File: src/rtl/rx_mac_interface_pkg.sv
// Shared definitions for the MAC RX/TX frame-ring paths: FSM states, ring geometry,
// header field layout and a byte-valid popcount helper.
package rx_mac_interface_pkg;

    typedef enum logic [2:0] {
        StIdle,
        StRecv,
        StHdr,
        StCommit,
        StDrop
    } rx_state_e;

    localparam int unsigned RING_DEPTH    = 512;
    localparam int unsigned PTR_W         = 10;
    localparam int unsigned ADDR_W        = 9;
    localparam int unsigned BYTE_CNT_W    = 16;
    localparam int unsigned HDR_BYTES_MSB = 63;
    localparam int unsigned HDR_BYTES_LSB = 32;

    function automatic logic [3:0] popcount8(input logic [7:0] v);
        logic [3:0] cnt;
        cnt = '0;
        for (int i = 0; i < 8; i++) begin
            cnt = cnt + {3'b000, v[i]};
        end
        return cnt;
    endfunction

endpackage

File: src/rtl/rx_mac_interface.sv
// Writes MAC RX frames into the frame ring as [header][data...] and publishes the
// write pointer only once a good frame is completely stored.
module rx_mac_interface
    import rx_mac_interface_pkg::*;
#(
    parameter int unsigned MAX_QWORDS = 1000
) (
    input  logic              clk,
    input  logic              reset_n,
    input  logic [63:0]       rx_data,
    input  logic [7:0]        rx_data_valid,
    input  logic              rx_good_frame,
    input  logic              rx_bad_frame,
    output logic [ADDR_W-1:0] wr_addr,
    output logic [63:0]       wr_data,
    output logic              wr_en,
    output logic [PTR_W-1:0]  commited_wr_addr,
    input  logic [PTR_W-1:0]  commited_rd_addr,
    output logic [31:0]       dropped_frames
);

    localparam int unsigned      QW_W     = $clog2(MAX_QWORDS + 1);
    localparam logic [PTR_W-1:0] PTR_ONE  = PTR_W'(1);
    localparam logic [PTR_W-1:0] PTR_FULL = PTR_W'(RING_DEPTH);

    rx_state_e              state_q, state_d;
    logic [PTR_W-1:0]       wr_ptr_q, wr_ptr_d;
    logic [PTR_W-1:0]       sof_ptr_q, sof_ptr_d;
    logic [PTR_W-1:0]       commit_q, commit_d;
    logic [31:0]            dropped_q, dropped_d;
    logic [BYTE_CNT_W-1:0]  bytes_q, bytes_d;
    logic [QW_W-1:0]        qwords_q, qwords_d;
    logic                   late_q, late_d;

    logic                   beat, frame_end, is_good, full, hdr_full, qw_limit, accept, drop_inc;
    logic [BYTE_CNT_W-1:0]  beat_bytes;

    assign beat       = |rx_data_valid;
    assign frame_end  = rx_good_frame | rx_bad_frame;
    assign is_good    = rx_good_frame & ~rx_bad_frame;
    assign full       = (wr_ptr_q - commited_rd_addr) == PTR_FULL;
    assign hdr_full   = (commit_q - commited_rd_addr) == PTR_FULL;
    assign qw_limit   = qwords_q == QW_W'(MAX_QWORDS);
    assign beat_bytes = BYTE_CNT_W'(popcount8(rx_data_valid));
    assign accept     = beat && !full &&
                        ((state_q == StIdle && !hdr_full) || (state_q == StRecv && !qw_limit));

    assign commited_wr_addr = commit_q;
    assign dropped_frames   = dropped_q;

    always_ff @(posedge clk) begin
        if (!reset_n) begin
            state_q   <= StIdle;
            wr_ptr_q  <= '0;
            sof_ptr_q <= '0;
            commit_q  <= '0;
            dropped_q <= '0;
            bytes_q   <= '0;
            qwords_q  <= '0;
            late_q    <= 1'b0;
        end else begin
            state_q   <= state_d;
            wr_ptr_q  <= wr_ptr_d;
            sof_ptr_q <= sof_ptr_d;
            commit_q  <= commit_d;
            dropped_q <= dropped_d;
            bytes_q   <= bytes_d;
            qwords_q  <= qwords_d;
            late_q    <= late_d;
        end
    end

    always_comb begin
        state_d   = state_q;
        wr_ptr_d  = wr_ptr_q;
        sof_ptr_d = sof_ptr_q;
        commit_d  = commit_q;
        bytes_d   = bytes_q;
        qwords_d  = qwords_q;
        late_d    = late_q;
        drop_inc  = 1'b0;
        unique case (state_q)
            StIdle: begin
                sof_ptr_d = commit_q;
                wr_ptr_d  = commit_q + PTR_ONE;
                if (beat && !accept) begin
                    if (frame_end) drop_inc = 1'b1;
                    else           state_d  = StDrop;
                end else if (beat && (!frame_end || is_good)) begin
                    wr_ptr_d = wr_ptr_q + PTR_ONE;
                    bytes_d  = beat_bytes;
                    qwords_d = QW_W'(1);
                    state_d  = frame_end ? StHdr : StRecv;
                end else if (frame_end) begin
                    // Bad single-beat frame, lone bad pulse or runt good pulse.
                    drop_inc = 1'b1;
                end
            end
            StRecv: begin
                if (beat && !accept) begin
                    if (frame_end) begin
                        drop_inc = 1'b1;
                        wr_ptr_d = sof_ptr_q + PTR_ONE;
                        state_d  = StIdle;
                    end else begin
                        state_d = StDrop;
                    end
                end else begin
                    if (beat) begin
                        wr_ptr_d = wr_ptr_q + PTR_ONE;
                        bytes_d  = bytes_q + beat_bytes;
                        qwords_d = qwords_q + QW_W'(1);
                    end
                    if (frame_end && is_good) begin
                        state_d = StHdr;
                    end else if (frame_end) begin
                        drop_inc = 1'b1;
                        wr_ptr_d = sof_ptr_q + PTR_ONE;
                        state_d  = StIdle;
                    end
                end
            end
            StHdr, StCommit: begin
                // A frame starting inside the header/commit gap is counted once, here.
                if (!late_q && (beat || frame_end)) drop_inc = 1'b1;
                late_d = (late_q | beat) & ~frame_end;
                if (state_q == StHdr) begin
                    commit_d = wr_ptr_q;
                    state_d  = StCommit;
                end else begin
                    sof_ptr_d = commit_q;
                    wr_ptr_d  = commit_q + PTR_ONE;
                    state_d   = late_d ? StDrop : StIdle;
                end
            end
            StDrop: begin
                if (frame_end) begin
                    if (!late_q) drop_inc = 1'b1;
                    late_d   = 1'b0;
                    wr_ptr_d = sof_ptr_q + PTR_ONE;
                    state_d  = StIdle;
                end
            end
            default: state_d = StIdle;
        endcase
        dropped_d = dropped_q + 32'(drop_inc);
    end

    always_comb begin
        wr_en   = 1'b0;
        wr_addr = wr_ptr_q[ADDR_W-1:0];
        wr_data = '0;
        if (state_q == StHdr) begin
            wr_en   = 1'b1;
            wr_addr = sof_ptr_q[ADDR_W-1:0];
            wr_data[HDR_BYTES_MSB:HDR_BYTES_LSB] = 32'(bytes_q);
        end else if (accept) begin
            wr_en   = 1'b1;
            wr_data = rx_data;
        end
        if (!reset_n) begin
            wr_en   = 1'b0;
            wr_data = '0;
        end
    end

endmodule
File: config.mk
export PLATFORM = ihp-sg13g2
export DESIGN_NAME = rx_mac_interface
export DESIGN_NICKNAME = d
export VERILOG_FILES = /design/src/rtl/rx_mac_interface_pkg.sv /design/src/rtl/rx_mac_interface.sv
export SDC_FILE = /design/constraint.sdc
export NUM_CORES = 1
export LEC_CHECK = 0
export CORE_ASPECT_RATIO = 1.25
export CORE_UTILIZATION = 65
export CTS_CLUSTER_DIAMETER = 200
export DETAILED_ROUTE_END_ITERATION = 12
export DONT_BUFFER_PORTS = 1
export GPL_TIMING_DRIVEN = 0
export PLACE_DENSITY_LB_ADDON = 0.3
export SYNTH_ARGS = -nofsm -noshare
export SYNTH_HDL_FRONTEND = slang
export SYNTH_SLANG_ARGS = --single-unit
File: constraint.sdc
create_clock -name clk -period 2.8 [get_ports clk]
set_clock_uncertainty 0.15 [all_clocks]
set_input_delay 0.14 -clock clk [delete_from_list [all_inputs] [get_ports clk]]
set_output_delay 0.14 -clock clk [all_outputs]
set_load 0.02 [all_outputs]
Word level (Yosys, flattened, before mapping) --
Index checks and enable logic that the tools add are counted.
Word-level totals: register bits after elaboration 92, bits of input ports 86, output and inout port bits 116, logic and storage cells 125
Cells by class: add/subtract/negate cells 15, eq/ne operators 15, muxes and demuxes 51, bitwise operators 6, reduce and logical (&&, ||, !) cells 30
Operators with widths (count):
- 10-bit two-way mux | 13
- 64-bit two-way mux | 2
- 16-bit two-way mux | 4
- 32-bit two-way mux | 2
- 10-bit by 1-bit adder with 10-bit output, second input constant | 4
- 10-bit case mux with 2 select lines | 2
- 10-bit case mux with 4 select lines | 1
- 32-bit by 1-bit adder with 32-bit output | 1
- 16-bit case mux with 2 select lines | 1
- 10-bit equality test, second input constant | 3
- 3-bit two-way mux | 9
- 10-bit subtractor | 2
- 16-bit by 4-bit adder with 16-bit output | 1
- 4-bit by 1-bit adder with 4-bit output | 4
- 1-bit two-way mux | 12
- 3-bit case mux with 4 select lines | 1
- 2-bit != test, second input constant | 5
- 2-bit AND reduction | 5
- 9-bit two-way mux | 1
- 1-bit logical AND | 8
- 8-bit OR reduction | 1
- 3-bit by 2-bit equality test with 1-bit output, second input constant | 2
- 1-bit zero test | 6
- 2-bit nonzero test | 3
- other kinds (19) | 24

Logic depth before layout (Yosys ltp) --
Gate-level depths: netlist (run 1).
word-level depth 11, mapped depth 15, mapped depth without buffers 10

Worst setup path before layout (run 1) --
Ideal clock, no wire load.
path type register to register, start point register commit_q[2], in the netlist commited_wr_addr[2], end point register dropped_q[27], in the netlist dropped_frames[27], library setup time 0.118 ns, arrival time 1.860 ns, required time 2.532 ns, slack 0.672 ns, stages on the path, launching flop included 13, path through dfrbpq_1 -> buf_8 -> nand2b_2 -> a221oi_1 -> a21oi_1 -> or4_1 -> a221oi_1 -> buf_2 -> or4_1 -> a21oi_2 -> nor4_2 -> nand4_1 -> mux2_1
On the way: longest elaborated chain between the ends 11, elaborated cells between the ends (all ways) 12, those cells by class 2 x add/sub; 1 x eq/ne; 3 x mux; 6 x reduce/logical
RTL lines:
- from (decl) | line rx_mac_interface.sv:29 | logic [PTR_W-1:0] commit_q, commit_d;
- from (signal assigned) | line rx_mac_interface.sv:65 | commit_q <= commit_d;
- 10-bit subtractor (*) | line rx_mac_interface.sv:42 | assign hdr_full = (commit_q - commited_rd_addr) == PTR_FULL;
- 10-bit equality test (*) | line rx_mac_interface.sv:42
- 1-bit zero test (*) | line rx_mac_interface.sv:46 | ((state_q == StIdle && !hdr_full) || (state_q == StRecv && !qw_limit));
- 1-bit logical AND (*) | line rx_mac_interface.sv:46
- 1-bit logical OR (*) | line rx_mac_interface.sv:46
- 1-bit logical AND (*) | line rx_mac_interface.sv:45 | assign accept = beat && !full &&
- 1-bit zero test (*) | line rx_mac_interface.sv:86, rx_mac_interface.sv:100
- 1-bit logical AND (*) | line rx_mac_interface.sv:86, rx_mac_interface.sv:100
- 1-bit two-way mux (on tied branches) | line rx_mac_interface.sv:100, rx_mac_interface.sv:86
- 1-bit case mux with 4 select lines (*) | line rx_mac_interface.sv:82 | unique case (state_q)
- 32-bit by 1-bit adder with 32-bit output (*) | line rx_mac_interface.sv:146 | dropped_d = dropped_q + 32'(drop_inc);
- to (signal assigned) | line rx_mac_interface.sv:66 | dropped_q <= dropped_d;
- to (decl) | line rx_mac_interface.sv:30 | logic [31:0] dropped_q, dropped_d;
Mark *: on every way between the ends. The rest lies on a longest branch, timed or not. A chain may end at the register's enable or synchronous reset.

Final worst setup path (run 1) --
start point register wr_ptr_q[1], end point output wr_data[4]
On the way: longest elaborated chain between the ends 8
RTL lines:
- from (decl) | line rx_mac_interface.sv:27 | logic [PTR_W-1:0] wr_ptr_q, wr_ptr_d;
- from (signal assigned) | line rx_mac_interface.sv:63 | wr_ptr_q <= wr_ptr_d;
- 10-bit subtractor | line rx_mac_interface.sv:41 | assign full = (wr_ptr_q - commited_rd_addr) == PTR_FULL;
- 10-bit equality test | line rx_mac_interface.sv:41
- 1-bit zero test | line rx_mac_interface.sv:45
- 1-bit logical AND (2 in series) | line rx_mac_interface.sv:45
- 64-bit two-way mux | line rx_mac_interface.sv:157 | end else if (accept) begin
- 32-bit two-way mux | line rx_mac_interface.sv:153 | if (state_q == StHdr) begin
- 64-bit two-way mux | line rx_mac_interface.sv:161 | if (!reset_n) begin
- to (decl) | line rx_mac_interface.sv:15 | output logic [63:0] wr_data,
Every way passes these cells.

==> qor.yml, run 1 <==
status: "complete, but fails checks"
violations: "max-fanout violations"
intPower_uw: 3770
seq_power_share_pct: 35.2
yosys-top-cells-area: "dfrbpq_1 34%, and2_1 6.3%, xnor2_1 6.3%"
worstHoldPathType: "primary input to register"
slew_viol_final: 0
root_buffer: "buf_8"
io_buffers: 0
worstSetupPathType: "register to output port"
synth_ff_type: "dfrbpq_1"
area_growth_syn_to_layout_pct: 15.1
metal3_length_mm: 14.2
yosysMostFrequentCell: "nor2_1"
grt.total_usage_pct: 13.4
powerDensity_nw_per_um2: 374
cts_buffers: 17
cts_tree: "built"
hpwl_mm: 26.0
place_inst: 1150
die_area_um2: 32000
postRouteAntennaNets: 0
routedWlPerCell_um: 27.9
drtPass1Iterations: 5
swShare_pct: 34.9
finalHoldViolCount: 0
grt_pass1_vias: 7109
power.total_uw: 5790
insertion_delay_ns: 0.30
tightest_slew_ns: 0.385
crit_arrival_ns: 2.34
synth_cells: 1011
p_clk_share_pct: 22.2
crit_required_ns: 2.51
grt_start_max_net_pins: 17
place_area_um2: 14500
synthDistinctLibCells: 37
pre_cts_ws_ns: -0.0570
max_freq_mhz: 380
ios: 202
clkSlewWorstSetupHoldPaths_ns: 0.03
coreArea_um2: 20300
fin_cells: 1180
vias_per_cell: 6.46
num_antenna_cells: 0
rows: 42
fillers: 934
synth_top_area_share_pct: 33.5
ys_seq_area_share_pct: 33.5
drv_fanout: 1
die_h_um: 196
clk_path_buf_depth: 2
drt_iter0_markers: 723
synth_seq_cells: 92
slew-limit-headroom_pct: 84.6
cp-start-kind: "register"
tap_cells: 0
switchingPower_uw: 2020
yosys.area.top_type: "dfrbpq_1"
vdd_drop_max_mv: 14.4
timing.final.crit_share_pct: 93.9
drv_cap: 0
p_comb_share_pct: 42.6
design_area_um2: 15500
via_count: 7623
layout-drive-gt1-share_pct: 9.15
h-tree-depth: 4
nets: 1264
wl_metal4_mm: 3.24
initial_utilization_pct: 66.1
antenna_found_initial: 0
globalplace.congestion: 0.541
crit_fanout: 8
routed_wl_mm: 32.9
yosys_warnings: 1
worst_slack_ns: 0.170
syn_area_um2: 13500
wl_metal2_mm: 15.3
yosys-top-cells-count: "103 x nor2_1, 94 x and2_1, 92 x dfrbpq_1, 92 x nand2_1, 75 x a21oi_1"
finalSetupViolations: 0
drc: 0
top_layer: "Metal5"
leakage_uw: 0.390
overflow: 0
grt_pass1_wl_mm: 49.5
fin_crit_ns: 2.63
clock_sinks: 92
chipWidth_um: 164
cp-end-kind: "output port"
syn_avg_cell_area_um2: 13.3
## power by group through the flow
stage	logic, µW	registers [µW]	clock network (µW)
after global placement	2140	2050	0
final	2460	2040	1280
after detailed placement	2300	2060	0
after CTS	2330	2040	1300
after floorplan	1710	2030	0
after global routing	2650	2050	1340
## worst paths after layout
path	cells past startpoint	from	endpoint	slack (ns)
worst max-delay path	16	wr_ptr_q[1]$_SDFFE_PN0P_	wr_data[4]	0.17
worst min-delay path	5	reset_n	wr_ptr_q[9]$_SDFFE_PN0P_	0.05
worst max register to register	17	state_q[2]$_SDFFE_PN0P_	bytes_q[13]$_SDFFE_PN0P_	0.18
worst min register to register	2	sof_ptr_q[7]$_SDFFE_PN0P_	sof_ptr_q[7]$_SDFFE_PN0P_	0.17
## kinds of logic (layout without fill, tap and decap cells)
kind of cell	Yosys count	in the layout	share of synthesized area (%)
AOI/OAI and AO/OA	195	195	14.4
xor gates and xnor gates	83	83	8.96
buffers and inverters	138	216	7.38
DFF	92	92	33.5
muxes	33	33	4.60
other	1	92	0.0540
and+or+nand+nor	469	469	31.1
## cells in the final DEF (no fill, tap or decap), types with 10 or more instances in the layout
cell type / n
nand3b_1: 12
xor2_1: 25
and2_2: 31
dfrbpq_1: 88
tiehi: 92
buf_16: 16
inv_1: 45
nand2b_1: 35
buf_1: 110
a22oi_1: 22
a221oi_1: 15
mux2_1: 32
a21oi_1: 75
a21o_1: 11
nor2_1: 102
nand3_1: 39
buf_2: 31
and2_1: 63
o21ai_1: 71
xnor2_1: 58
nand2_1: 92
nor3_1: 13
nand4_1: 17
nor2b_1: 10
## registers in the layout (all words and copies together) (netlist names)
signal,cells
late_q,1
commited_wr_addr,10
state_q,3
wr_ptr_q,10
qwords_q,10
sof_ptr_q,10
bytes_q,16
dropped_frames,32
## worst max-delay path, stage by stage, from the launching register on
cell and delay [ns]:
dfrbpq_1 0.18, buf_2 0.10, buf_4 0.10, nand2b_1 0.07, nand3b_1 0.09, a221oi_1 0.24, o21ai_1 0.11, and4_1 0.11
buf_2 0.12, nor3_2 0.11, and3_1 0.14, buf_1 0.12, buf_8 0.10, buf_8 0.08, buf_2 0.08, buf_2 0.11
and2_1 0.17
## stage by stage
step	util (%)	TNS, ns	hold WS (ns)
after floorplan	-	0	0.140
after global placement	69.4	0	0.155
after detailed placement	71.1	-0.501	0.159
after CTS	75.1	0	0.00214
after global routing	76.1	-0.00467	0.0667
final	76.1	0	0.0542
## cell type report
class / count / area [µm²] / area share, %
tie cells: 92 / 668 / 4.31
flip-flops and latches: 92 / 4510 / 29.2
clock inverters: 4 / 21.8 / 0.141
multi-input cells: 780 / 8020 / 51.8
repair buffers: 57 / 490 / 3.16
inverters: 43 / 238 / 1.54
clock buffers: 17 / 749 / 4.84
plain buffers: 95 / 778 / 5.03
## metal layers
| metal | up-vias | global-route usage [%] |
|---|---|---|
| Metal1 | 3703 | - |
| Metal4 | 8 | 1.36 |
| Metal3 | 491 | 19.9 |
| Metal2 | 3421 | 33.6 |
| Metal5 | - | 0 |
## timing repair
action | CTS | global route
setup buffers | 2 | 4
resized for setup | 14 | 48
endpoints found under the hold margin | 0 | 1
pin swaps | 2 | 5
endpoints found under the setup margin | 61 | 65
hold buffers | 0 | 1
Power figures use the tool's default switching activity.
==> run 2: changes to the inputs <==
--- a/config.mk
+++ b/config.mk
@@ -5,13 +5,15 @@
 export SDC_FILE = /design/constraint.sdc
 export NUM_CORES = 1
 export LEC_CHECK = 0
+export ABC_AREA = 1
 export CORE_ASPECT_RATIO = 1.25
-export CORE_UTILIZATION = 65
+export CORE_UTILIZATION = 64
 export CTS_CLUSTER_DIAMETER = 200
 export DETAILED_ROUTE_END_ITERATION = 12
 export DONT_BUFFER_PORTS = 1
 export GPL_TIMING_DRIVEN = 0
 export PLACE_DENSITY_LB_ADDON = 0.3
+export REMOVE_ABC_BUFFERS = 1
 export SYNTH_ARGS = -nofsm -noshare
 export SYNTH_HDL_FRONTEND = slang
 export SYNTH_SLANG_ARGS = --single-unit
==> run 2 against run 1 <==
Against the previous run:
- the flow finishes with violations (max-fanout violations, negative setup slack)
- via count decreased by 8.9%
- sequential power rose by 11%
- final cell count shrank 4.7%
- area after synthesis fell by 12%
- critical path depth increased by 9
- hold slack worse by 0.029 ns
- register-to-register slack got worse by 0.54 ns
- core utilization increased by 3.5 points
- first-iteration DRC count down 8.0%
- fmax fell by 17%
- flip-flop and latch count stayed put
- largest cell class unchanged
==> qor.yml, run 2 <==
yosysMostFrequentCell: "nor2_1"
hpwl_mm: 21.7
leakage_uw: 0.313
status: "complete, but fails checks"
crit_top_cell: "nand2_2"
worstHoldPathType: "primary input to register"
final_core_utilization_pct: 79.6
wl_metal2_mm: 15.9
slew-limit-headroom_pct: 87.3
synth_cells: 937
area_growth_syn_to_layout_pct: 20.1
ios: 202
design_area_um2: 14300
crit_arrival_ns: 3.18
yosys_warnings: 1
drv_fanout: 1
crit_family: "simple AND/OR/NAND/NOR gates"
coreArea_um2: 17900
grt_pass1_vias: 6300
synth_top_area_share_pct: 38.0
routed_wl_mm: 29.4
worstSetupPathType: "register to register"
crit_path_max_incr_delay_ns: 0.24
cp_num_buf_inv: 4
pre_cts_ws_ns: -0.948
drt_iter0_markers: 665
routedWlPerCell_um: 26.1
crit_fanout: 5
synthDistinctLibCells: 34
cts_tree: "built"
place_area_um2: 12500
tap_cells: 0
h-tree-depth: 4
via_count: 6941
crit_required_ns: 2.82
drc: 0
io_buffers: 0
syn_avg_cell_area_um2: 12.7
crit_slowest_cell: "dfrbpq_2"
top_layer: "Metal5"
clk_path_buf_depth: 2
wl_metal4_mm: 2.34
die_h_um: 187
slew_viol_final: 0
insertion_delay_ns: 0.30
num_antenna_cells: 0
postRouteAntennaNets: 0
violations: "max-fanout violations, negative setup slack"
powerDensity_nw_per_um2: 401
largest_reg_flops: 32
vias_per_cell: 6.17
timing.final.crit_share_pct: 113
rows: 39
tightest_slew_ns: 0.318
seq_power_share_pct: 39.4
drv_cap: 0
initial_utilization_pct: 66.3
synth_seq_cells: 92
p_comb_share_pct: 38.4
worst_slack_ns: -0.357
die_area_um2: 29400
finalSetupViolations: 18
final_common_cell: "nor2_1"
fin_crit_ns: 3.16
vdd_drop_max_mv: 18.8
finalHoldViolCount: 0
nets: 1209
rsz0062_at_grt: "true"
chipWidth_um: 157
place_inst: 1038
ys_seq_area_share_pct: 38.0
grt_start_max_net_pins: 26
metal3_length_mm: 11.1
layout-drive-gt1-share_pct: 13.2
overflow: 0
grt.total_usage_pct: 12.9
intPower_uw: 3690
yosys-top-cells-area: "dfrbpq_1 38%, nor2_1 7.9%, o21ai_1 7.1%"
clkSlewWorstSetupHoldPaths_ns: 0.03
max_freq_mhz: 317
globalplace.congestion: 0.613
synth_ff_type: "dfrbpq_1"
swShare_pct: 35.4
clock_sinks: 92
yosys-top-cells-count: "129 x nor2_1, 107 x inv_1, 93 x o21ai_1"
cts_buffers: 17
cp-end-kind: "register"
antenna_found_initial: 0
grt_pass1_wl_mm: 43.8
cp-start-kind: "register"
fin_setup_tns_ns: -3.92
final_cell_mix: "111 x nor2_1, 105 x inv_1, 93 x o21ai_1"
p_clk_share_pct: 22.2
fin_cells: 1125
drtPass1Iterations: 4
switchingPower_uw: 2030
yosys.area.top_type: "dfrbpq_1"
root_buffer: "buf_8"
syn_area_um2: 11900
## run 2: routing by layer
metal	global-route usage, %	up-vias
Metal5	0	-
Metal2	35.1	3103
Metal3	17.7	407
Metal1	-	3421
Metal4	0.445	10
## run 2: path summary, 6_finish.rpt
kind / from / end / slack [ns] / depth (start not counted)
worst max-delay path: commited_wr_addr[4]$_SDFFE_PN0P_ / dropped_frames[24]$_SDFF_PN0_ / -0.36 / 25
worst min-delay path: rx_data_valid[6] / late_q$_SDFFE_PN0P_ / 0.03 / 4
worst max register to register: commited_wr_addr[4]$_SDFFE_PN0P_ / dropped_frames[24]$_SDFF_PN0_ / -0.36 / 25
worst min register to register: qwords_q[9]$_SDFFE_PN0P_ / qwords_q[9]$_SDFFE_PN0P_ / 0.14 / 1
## run 2: what timing repair did
action	CTS	global route
hold buffers	26	0
gates resized for setup	13	63
endpoints found under the setup margin	32	62
setup buffers	26	19
pin swaps	11	26
endpoints found under the hold margin	32	0
## run 2: through the flow
step / hold WS [ns] / total power, µW
floorplan: 0.0771 / 3600
global placement: 0.0936 / 4000
detailed placement: 0.0967 / 4130
CTS: 0.0236 / 5580
global route: 0.0522 / 5980
finish: 0.0251 / 5720
## run 2: worst reg2reg max path: cells and delay by family (launching register included)
kind / cells / stage delay, ns
AND/OR/NAND/NOR: 19 / 2.10
buffers and inverters: 4 / 0.33
flip-flops: 1 / 0.24
AO/OA/AOI/OAI: 2 / 0.20
## run 2: logic make-up (layout without fill, tap and decap cells)
family	count (synthesis)	after routing	synth area share [%]
flip-flops	92	92	38.0
buffers and inverters	167	264	9.66
AO/OA/AOI/OAI	204	204	16.8
AND/OR/NAND/NOR	444	444	31.9
XOR/XNOR	29	29	3.55
other	1	92	0.0612
## run 2: cell type report
type / count / area, µm²
inverter: 125 / 764
tie: 92 / 668
sequential: 92 / 4520
fill: 776 / 3650
timing repair buffer: 118 / 1110
clock inverter: 4 / 21.8
clock buffer: 17 / 749
multi-input combinational: 677 / 6410
## run 2: power by group through the flow
stage	Sequential (µW)	Clock, µW	Combinational, µW
6_report	2260	1270	2200
5_1_grt	2280	1330	2380
4_1_cts	2250	1280	2050
3_5_place_dp	2260	0	1870
3_3_place_gp	2250	0	1750
2_1_floorplan	2210	0	1390
==> run 3: changes to the inputs <==
--- a/config.mk
+++ b/config.mk
@@ -7,12 +7,12 @@
 export LEC_CHECK = 0
 export ABC_AREA = 1
 export CORE_ASPECT_RATIO = 1.25
-export CORE_UTILIZATION = 64
+export CORE_UTILIZATION = 68
 export CTS_CLUSTER_DIAMETER = 200
 export DETAILED_ROUTE_END_ITERATION = 12
 export DONT_BUFFER_PORTS = 1
 export GPL_TIMING_DRIVEN = 0
-export PLACE_DENSITY_LB_ADDON = 0.3
+export PLACE_DENSITY = 0.95
 export REMOVE_ABC_BUFFERS = 1
 export SYNTH_ARGS = -nofsm -noshare
 export SYNTH_HDL_FRONTEND = slang
==> constraint.sdc (replaced) <==
create_clock -name clk -period 3.85 [get_ports clk]
set_clock_uncertainty 0.15 [all_clocks]
set_input_delay 0.1925 -clock clk [delete_from_list [all_inputs] [get_ports clk]]
set_output_delay 0.1925 -clock clk [all_outputs]
set_load 0.02 [all_outputs]
==> run 3 against run 2 <==
Against the previous run:
- the flow finishes with violations (max-fanout violations)
- register-to-register slack gained 0.62 ns
- setup slack better by 0.62 ns
- total power is 31% lower
- core utilization shrank 0.081 points
- via count fell by 0.95%
- fmax fell by 12%
- critical path depth stayed put
- final cell count decreased by 4.3%
- sequential share of layout area up 1.9 points
- sequential power is 28% lower
- critical endpoint is now dropped_frames[31]$_SDFF_PN0_
==> qor.yml, run 3 (synthesis results as in run 2) <==
cts_buffers: 17
slew-limit-headroom_pct: 85.6
final_core_utilization_pct: 79.5
ios: 202
cts_tree: "built"
cp_num_buf_inv: 2
vias_per_cell: 6.38
cp-end-kind: "register"
status: "complete, but fails checks"
chipWidth_um: 153
top_layer: "Metal5"
drc: 0
place_inst: 1038
die_h_um: 183
drt_iter0_markers: 601
place_area_um2: 12500
metal3_length_mm: 10.8
h-tree-depth: 4
largest_reg_flops: 32
clock_sinks: 92
routedWlPerCell_um: 26.5
crit_path_max_incr_delay_ns: 0.27
drv_cap: 0
routed_wl_mm: 28.5
crit_top_cell: "nand2_2"
clkSlewWorstSetupHoldPaths_ns: 0.03
final_common_cell: "nor2_1"
grt_pass1_wl_mm: 43.2
final_cell_mix: "129 x nor2_1, 111 x inv_1, 93 x o21ai_1"
timing.final.crit_share_pct: 93.2
hpwl_mm: 22.0
finalSetupViolations: 0
io_buffers: 0
cp-start-kind: "register"
wl_metal2_mm: 14.7
slew_viol_final: 0
fin_crit_ns: 3.59
globalplace.congestion: 0.581
fin_setup_tns_ns: 0
nets: 1161
crit_fanout: 4
finalHoldViolCount: 0
vdd_drop_max_mv: 4.78
drv_fanout: 1
num_antenna_cells: 0
crit_family: "simple AND/OR/NAND/NOR gates"
antenna_found_initial: 0
root_buffer: "buf_8"
initial_utilization_pct: 70.3
powerDensity_nw_per_um2: 295
insertion_delay_ns: 0.29
worstHoldPathType: "primary input to register"
max_freq_mhz: 279
area_growth_syn_to_layout_pct: 13.2
postRouteAntennaNets: 0
grt.total_usage_pct: 13.4
crit_required_ns: 3.87
violations: "max-fanout violations"
worstSetupPathType: "register to register"
leakage_uw: 0.289
die_area_um2: 28000
overflow: 0
via_count: 6875
fin_cells: 1077
design_area_um2: 13400
coreArea_um2: 16900
rows: 38
tap_cells: 0
tightest_slew_ns: 0.362
grt_start_max_net_pins: 29
clk_path_buf_depth: 2
wl_metal4_mm: 2.94
crit_slowest_cell: "dfrbpq_1"
whs_ns: 0.0210
drtPass1Iterations: 5
layout-drive-gt1-share_pct: 7.34
grt_pass1_vias: 6344
crit_arrival_ns: 3.61
fillers: 749
-- run 3: cell types whose count changed in the layout (fill, tap and decap cells not counted), sizes merged --
cell | before | now
dlygate4sd3 | 26 | 2
buf | 109 | 85
-- run 3: path summary, 6_finish.rpt --
kind	startpoint	cells past startpoint	slack [ns]	endpoint
setup / recovery	commited_wr_addr[5]$_SDFFE_PN0P_	25	0.26	dropped_frames[31]$_SDFF_PN0_
hold / removal	rx_data_valid[2]	3	0.02	bytes_q[0]$_SDFFE_PN0P_
setup reg to reg	commited_wr_addr[5]$_SDFFE_PN0P_	25	0.26	dropped_frames[31]$_SDFF_PN0_
hold reg to reg	qwords_q[2]$_SDFFE_PN0P_	2	0.15	qwords_q[2]$_SDFFE_PN0P_
-- run 3: power by group --
part / total, µW / switching (µW) / internal [µW]
Sequential: 1630 / 134 / 1500
Clock: 915 / 290 / 624
Combinational: 1410 / 985 / 428
-- run 3: worst register-to-register path, stage by stage (launching register included) --
cell and delay [ns]:
dfrbpq_1 0.27, inv_2 0.09, a22oi_1 0.15, nand4_1 0.20
nand3b_1 0.16, a21oi_2 0.09, nand2_2 0.08, nand2_2 0.04
nand2_2 0.06, nand3_1 0.13, nand2_2 0.07, nand2_2 0.06
nand4_1 0.15, nor3_2 0.13, nand4_1 0.16, nor3_2 0.15
nand4_1 0.12, buf_2 0.12, nor3_2 0.12, nand3_1 0.19
nor3_2 0.15, nand3_1 0.18, nor3_2 0.21, nand2_2 0.09
nand2b_2 0.04, nor2b_2 0.10
-- run 3: final cells by class --
type	instances	area (µm²)	share of cell area, %
clock buffer	17	749	5.58
multi-input combinational	677	6210	46.2
tie	92	668	4.97
sequential	92	4510	33.6
timing repair buffer	70	528	3.93
inverter	125	746	5.55
clock inverter	4	21.8	0.162
-- run 3: routing by layer --
layer   up-vias  track usage (%)
Metal3      426             18.2
Metal4       21             1.72
Metal5        -                0
Metal1     3329                -
Metal2     3099             36.2
-- run 3: through the flow --
| stage | power, µW | setup slack [ns] |
|---|---|---|
| floorplan | 2620 | 0.826 |
| global placement | 2900 | 0.192 |
| detailed placement | 3000 | 0.0908 |
| CTS | 3940 | 0.0248 |
| global route | 4160 | -0.0423 |
| finish | 3960 | 0.262 |
-- run 3: what timing repair did --
action                                 4_1_cts  5_1_grt
setup buffers                                0       11
hold buffers                                 2        0
endpoints found under the hold margin       30        0
setup endpoints to repair                    0        6
gates resized for setup                      0        4
